[src/rtl/cpu_mem_loader_pkg.sv]
// Shared constants for the host-side memory loader: widths, command opcodes
// and the loader state encoding.
package cpu_mem_loader_pkg;

  localparam int LDR_IMEM_AW = 9;
  localparam int LDR_DMEM_AW = 8;
  localparam int LDR_IDATA_W = 32;
  localparam int LDR_DDATA_W = 64;
  localparam int LDR_CNT_W   = 16;
  localparam int LDR_CMD_AW  = 9;

  localparam logic [1:0] OP_IWR = 2'b00;
  localparam logic [1:0] OP_DWR = 2'b01;
  localparam logic [1:0] OP_DRD = 2'b10;
  localparam logic [1:0] OP_RUN = 2'b11;

  typedef enum logic [2:0] {
    ST_IDLE,
    ST_WRITE,
    ST_RD_ISSUE,
    ST_RD_WAIT,
    ST_RESP,
    ST_RUN
  } ldr_state_e;

endpackage

[src/rtl/cpu_mem_loader_run_counter.sv]
// Run-length counter for the loader: counts CPU cycles while enabled and
// flags the cycle in which the count reaches the terminal value.
module loader_run_counter
  import cpu_mem_loader_pkg::*;
#(
  parameter int CNT_W = LDR_CNT_W
) (
  input  logic             clk,
  input  logic             reset,
  input  logic             clr_i,
  input  logic             en_i,
  input  logic [CNT_W-1:0] term_i,
  output logic             tc_o
);

  logic [CNT_W-1:0] count_q, count_d;

  always_comb begin
    count_d = count_q;
    if (clr_i) begin
      count_d = '0;
    end else if (en_i) begin
      count_d = count_q + CNT_W'(1);
    end
  end

  always_ff @(posedge clk or posedge reset) begin
    if (reset) begin
      count_q <= '0;
    end else begin
      count_q <= count_d;
    end
  end

  assign tc_o = en_i && (count_q == term_i);

endmodule

[src/rtl/cpu_mem_loader.sv]
// Host-side loader: writes instruction/data memory, reads data memory back,
// and runs the CPU for a bounded number of cycles by gating its reset.
module cpu_mem_loader
  import cpu_mem_loader_pkg::*;
#(
  parameter int IMEM_AW = LDR_IMEM_AW,
  parameter int DMEM_AW = LDR_DMEM_AW,
  parameter int IDATA_W = LDR_IDATA_W,
  parameter int DDATA_W = LDR_DDATA_W,
  parameter int CNT_W   = LDR_CNT_W
) (
  input  logic                  clk,
  input  logic                  reset,
  input  logic                  cmd_valid,
  output logic                  cmd_ready,
  input  logic [1:0]            cmd_op,
  input  logic [LDR_CMD_AW-1:0] cmd_addr,
  input  logic [DDATA_W-1:0]    cmd_wdata,
  output logic                  rsp_valid,
  input  logic                  rsp_ready,
  output logic [DDATA_W-1:0]    rsp_data,
  output logic                  cpu_reset,
  output logic                  imem_we,
  output logic [IMEM_AW-1:0]    imem_addr,
  output logic [IDATA_W-1:0]    imem_wdata,
  output logic                  dmem_sel,
  output logic                  dmem_we,
  output logic [DMEM_AW-1:0]    dmem_addr,
  output logic [DDATA_W-1:0]    dmem_wdata,
  input  logic [DDATA_W-1:0]    dmem_rdata
);

  ldr_state_e         state_q, state_d;
  logic               cmd_ready_q;
  logic               cpu_reset_q, dmem_sel_q;
  logic               imem_we_q, dmem_we_q;
  logic [IMEM_AW-1:0] imem_addr_q;
  logic [IDATA_W-1:0] imem_wdata_q;
  logic [DMEM_AW-1:0] dmem_addr_q;
  logic [DDATA_W-1:0] dmem_wdata_q;
  logic [DDATA_W-1:0] rsp_data_q;
  logic [CNT_W-1:0]   run_n_q;
  logic               accept, run_zero, run_last, run_tc;

  assign run_zero = (cmd_wdata[CNT_W-1:0] == '0);

  always_comb begin
    state_d  = state_q;
    accept   = 1'b0;
    run_last = 1'b0;
    case (state_q)
      ST_IDLE: begin
        if (cmd_valid && cmd_ready_q) begin
          accept = 1'b1;
          case (cmd_op)
            OP_IWR, OP_DWR: state_d = ST_WRITE;
            OP_DRD:         state_d = ST_RD_ISSUE;
            default:        state_d = run_zero ? ST_RESP : ST_RUN;
          endcase
        end
      end
      ST_WRITE:    state_d = ST_IDLE;
      ST_RD_ISSUE: state_d = ST_RD_WAIT;
      ST_RD_WAIT:  state_d = ST_RESP;
      ST_RESP:     if (rsp_ready) state_d = ST_IDLE;
      ST_RUN: begin
        if (run_tc) begin
          run_last = 1'b1;
          state_d  = ST_RESP;
        end
      end
      default:     state_d = ST_IDLE;
    endcase
  end

  // Write strobes last one cycle; CPU reset and memory ownership flip only on RUN entry/exit.
  always_ff @(posedge clk or posedge reset) begin
    if (reset) begin
      state_q      <= ST_IDLE;
      cmd_ready_q  <= 1'b0;
      cpu_reset_q  <= 1'b1;
      dmem_sel_q   <= 1'b1;
      imem_we_q    <= 1'b0;
      dmem_we_q    <= 1'b0;
      imem_addr_q  <= '0;
      imem_wdata_q <= '0;
      dmem_addr_q  <= '0;
      dmem_wdata_q <= '0;
      rsp_data_q   <= '0;
      run_n_q      <= '0;
    end else begin
      state_q     <= state_d;
      cmd_ready_q <= (state_d == ST_IDLE);
      imem_we_q   <= 1'b0;
      dmem_we_q   <= 1'b0;
      if (accept) begin
        case (cmd_op)
          OP_IWR: begin
            imem_addr_q  <= cmd_addr[IMEM_AW-1:0];
            imem_wdata_q <= cmd_wdata[IDATA_W-1:0];
            imem_we_q    <= 1'b1;
          end
          OP_DWR: begin
            dmem_addr_q  <= cmd_addr[DMEM_AW-1:0];
            dmem_wdata_q <= cmd_wdata;
            dmem_we_q    <= 1'b1;
          end
          OP_DRD: dmem_addr_q <= cmd_addr[DMEM_AW-1:0];
          default: begin
            run_n_q <= cmd_wdata[CNT_W-1:0];
            if (run_zero) begin
              rsp_data_q <= '0;
            end else begin
              cpu_reset_q <= 1'b0;
              dmem_sel_q  <= 1'b0;
            end
          end
        endcase
      end
      if (state_q == ST_RD_WAIT) begin
        rsp_data_q <= dmem_rdata;
      end
      if (run_last) begin
        rsp_data_q  <= {{(DDATA_W-CNT_W){1'b0}}, run_n_q};
        cpu_reset_q <= 1'b1;
        dmem_sel_q  <= 1'b1;
      end
    end
  end

  loader_run_counter #(.CNT_W(CNT_W)) u_run_counter (
    .clk    (clk),
    .reset  (reset),
    .clr_i  (accept && (cmd_op == OP_RUN)),
    .en_i   (state_q == ST_RUN),
    .term_i (run_n_q - CNT_W'(1)),
    .tc_o   (run_tc)
  );

  assign cmd_ready  = cmd_ready_q;
  assign rsp_valid  = (state_q == ST_RESP);
  assign rsp_data   = rsp_data_q;
  assign cpu_reset  = cpu_reset_q;
  assign dmem_sel   = dmem_sel_q;
  assign imem_we    = imem_we_q;
  assign imem_addr  = imem_addr_q;
  assign imem_wdata = imem_wdata_q;
  assign dmem_we    = dmem_we_q;
  assign dmem_addr  = dmem_addr_q;
  assign dmem_wdata = dmem_wdata_q;

endmodule

[config.mk]
export PLATFORM = ihp-sg13g2
export DESIGN_NAME = cpu_mem_loader
export DESIGN_NICKNAME = d
export VERILOG_FILES = /design/src/rtl/cpu_mem_loader_pkg.sv /design/src/rtl/cpu_mem_loader_run_counter.sv /design/src/rtl/cpu_mem_loader.sv
export SDC_FILE = /design/constraint.sdc
export NUM_CORES = 1
export LEC_CHECK = 0
export BUFFER_PORTS_ARGS = -buffer_cell sg13g2_buf_2
export CORE_ASPECT_RATIO = 0.75
export CORE_UTILIZATION = 32
export CTS_CLUSTER_SIZE = 4
export DETAILED_ROUTE_END_ITERATION = 8
export PLACE_DENSITY_LB_ADDON = 0.12
export SYNTH_ARGS = -nofsm -noshare
export SYNTH_HDL_FRONTEND = slang
export SYNTH_SLANG_ARGS = --single-unit
[constraint.sdc]
create_clock -name clk -period 14.65 [get_ports clk]
set_input_delay 2.93 -clock clk [delete_from_list [all_inputs] [get_ports clk]]
set_output_delay 2.93 -clock clk [all_outputs]
set_load 0.01 [all_outputs]
==> results.py <==
metrics = {
    "routing": {
        "routed_wl_um": 40710,
        "firstDrtPassIters": 4,
        "drt_iter0_markers": 244,
        "antenna_left": 0,
        "drc": 0,
        "vias": 6938,
        "vias_per_cell": 5.701,
        "avgRoutedWirePerCell_um": 33.45,
    },
    "timing": {
        "setup_ws_ps": 10060,
        "finalHoldViolCount": 0,
        "final_max_slew_viol_count": 0,
        "min_period_ps": 4595,
        "fin_worst_skew_ps": 8.591,
        "fin_tns_setup_ps": 0,
        "max_clock_freq_ghz": 0.2176,
        "slew_headroom_pct": 75.72,
        "drv_fanout": 0,
        "setup_viol_count_final": 0,
        "max_slew.worst_pin.slew_ps": 608.9,
        "finalCritPeriodShare_pct": 31.36,
        "rsz0062_at_grt": "false",
    },
    "cts": {
        "path_clk_slew_ps": 20,
        "cts_setup_buffers": 0,
        "htree_levels": 3,
        "cts_resized": 0,
        "cts-hold-fix-buffers": 0,
        "cts_max_path_buffers": 3,
        "cts_buffers": 63,
        "cts-root-buf": "buf_8",
        "cts_tree": "built",
        "clk-insertion-delay-late_ps": 330,
        "clock-sinks": 216,
    },
    "pwr": {
        "p_per_area_nw_per_um2": 118.5,
        "power_leakage_uw": 2.023,
        "p_total_uw": 2699,
        "vdd_drop_max_mv": 1.765,
    },
    "floorplanning": {
        "dieWidth_um": 302.0,
        "fp.dieH_um": 235.2,
        "initial_core_util_pct": 32.67,
        "pin_count": 326,
        "tap_cells": 0,
        "fp.coreArea_sq_um": 52360,
        "die_area_sq_um": 71040,
        "num_rows": 52,
    },
    "yosys": {
        "seq_area_frac_synth_pct": 61.85,
        "syn_avg_cell_area_sq_um": 21.41,
        "synth_most_common_cell": "dfrbpq_1",
        "synthTopCellsByCount": "216 x dfrbpq_1, 128 x mux2_1, 78 x nand2_1",
        "synth_seq_cells": 216,
        "yosysTopAreaCell": "dfrbpq_1",
        "synthFlopType": "dfrbpq_1",
        "synthTopCellsByArea": "dfrbpq_1 62%, mux2_1 14%, o21ai_1 3.9%",
        "synth_top_area_share_pct": 61.85,
        "synth_cell_types": 29,
        "synth_area_sq_um": 17110,
        "ys_warn_count": 1,
        "syn-num-nets": 942,
        "synth_cells": 799,
    },
    "global_route": {
        "overflow": 0,
        "grt.total_usage_pct": 7.376,
        "grt_antenna_before_repair": 0,
        "grt_pass1_vias": 7883,
        "grt_pass1_wl_um": 59730,
        "grt_max_degree": 9,
    },
    "layout": {
        "nets": 1360,
        "n_antenna_cell": 0,
        "layout-drive-gt1-share_pct": 32.21,
        "area_delta_synth_final_pct": 33.11,
    },
    "critical_path": {
        "worstSetupPathType": "primary input to flip-flop",
        "critPathLaunchType": "primary input",
        "end_kind": "flip-flop",
        "required_ps": 14860,
        "worstPathMaxFanout": 8,
        "worstPathArrival_ps": 4800,
    },
    "placement": {
        "place_ws_ps": 9539,
        "port_buffers": 325,
        "gp_congestion": 0.5495,
        "dp_hpwl_um": 32350,
    },
    "flow_run": {
        "drv_cap": 0,
    },
    "status": {
        "outcome": "finished, final reports clean",
    },
    "hold_path": {
        "hold_path.class": "flip-flop to flip-flop",
    },
}
-- where the power goes --
part           switching [uW]  internal [uW]
logic                     267            301
registers                 120           1190
clock network             226            594
-- flip-flops by register name, indices dropped and copies added (netlist names) --
| register | cells |
|---|---|
| imem_we | 1 |
| imem_addr | 9 |
| state_q | 3 |
| cmd_ready | 1 |
| imem_wdata | 32 |
| dmem_we | 1 |
| rsp_data | 64 |
| dmem_wdata | 64 |
| dmem_sel | 1 |
| dmem_addr | 8 |
| u_run_counter.count_q | 16 |
| run_n_q | 16 |
-- cell usage in the layout, fill, tap and decap left out, types with 25 or more instances in the layout --
| cell | Yosys | routed |
|---|---|---|
| mux2_1 | 128 | 128 |
| inv_1 | 61 | 61 |
| nand4_1 | 25 | 25 |
| buf_16 | 4 | 56 |
| dfrbpq_1 | 216 | 216 |
| nand2_1 | 78 | 78 |
| buf_1 | 43 | 87 |
| o21ai_1 | 73 | 73 |
| nand3_1 | 28 | 28 |
| nor2_1 | 28 | 28 |
| buf_2 | 5 | 325 |
-- worst max-delay path: stages --
cell and delay (ps):
buf_2 80, nor4_1 290, nand4_1 460, inv_1 90
a21oi_1 100, o21ai_1 150, buf_1 240, buf_1 190
buf_1 180, o21ai_1 80
-- through the flow --
stage	std cells	util, %	area, sq um	hold slack, ps
finish	1217	43.49	22770	291.9
floorplan	799	-	17110	276.0
global placement	1152	38.23	20020	286.5
global route	1217	43.49	22770	306.7
detailed placement	1152	38.23	20020	288.2
CTS	1217	43.49	22770	294.1
-- kinds of logic after synthesis --
| family | synth area share [%] |
|---|---|
| simple gates | 11.44 |
| mux | 13.58 |
| compound gates | 4.401 |
| xor+xnor | 2.885 |
| flops | 61.85 |
| buf+inv | 5.844 |
-- per-layer routing --
metal	global-route usage, %	vias up	wire (um)
Metal1	-	3718	-
Metal2	17.72	3200	22430
Metal3	12.28	20	18190
Metal4	0	0	92
Metal5	0	-	0
-- worst paths after layout --
| check | startpoint | endpoint | slack [ps] | cells past startpoint |
|---|---|---|---|---|
| worst max register to register | run_n_q[2]$_DFFE_PP0P_ | rsp_data[50]$_DFFE_PP0P_ | 11960 | 10 |
| max in group asynchronous | reset | imem_we$_DFF_PP0_ | 10380 | 8 |
| worst min register to register | rsp_data[23]$_DFFE_PP0P_ | rsp_data[23]$_DFFE_PP0P_ | 290 | 2 |
| worst min-delay path | rsp_data[23]$_DFFE_PP0P_ | rsp_data[23]$_DFFE_PP0P_ | 290 | 2 |
| worst max-delay path | cmd_wdata[11] | rsp_data[50]$_DFFE_PP0P_ | 10060 | 10 |
| min in group asynchronous | reset | dmem_wdata[54]$_DFFE_PP0P_ | 2960 | 2 |
-- cell type report --
type,instances,area [sq um]
multi-input cells,463,5527
repair buffers,412,3580
flip-flops and latches,216,10580
fillers,3115,29590
inverters,61,332.0
clock buffers,65,2752
Power figures use the tool's default switching activity.
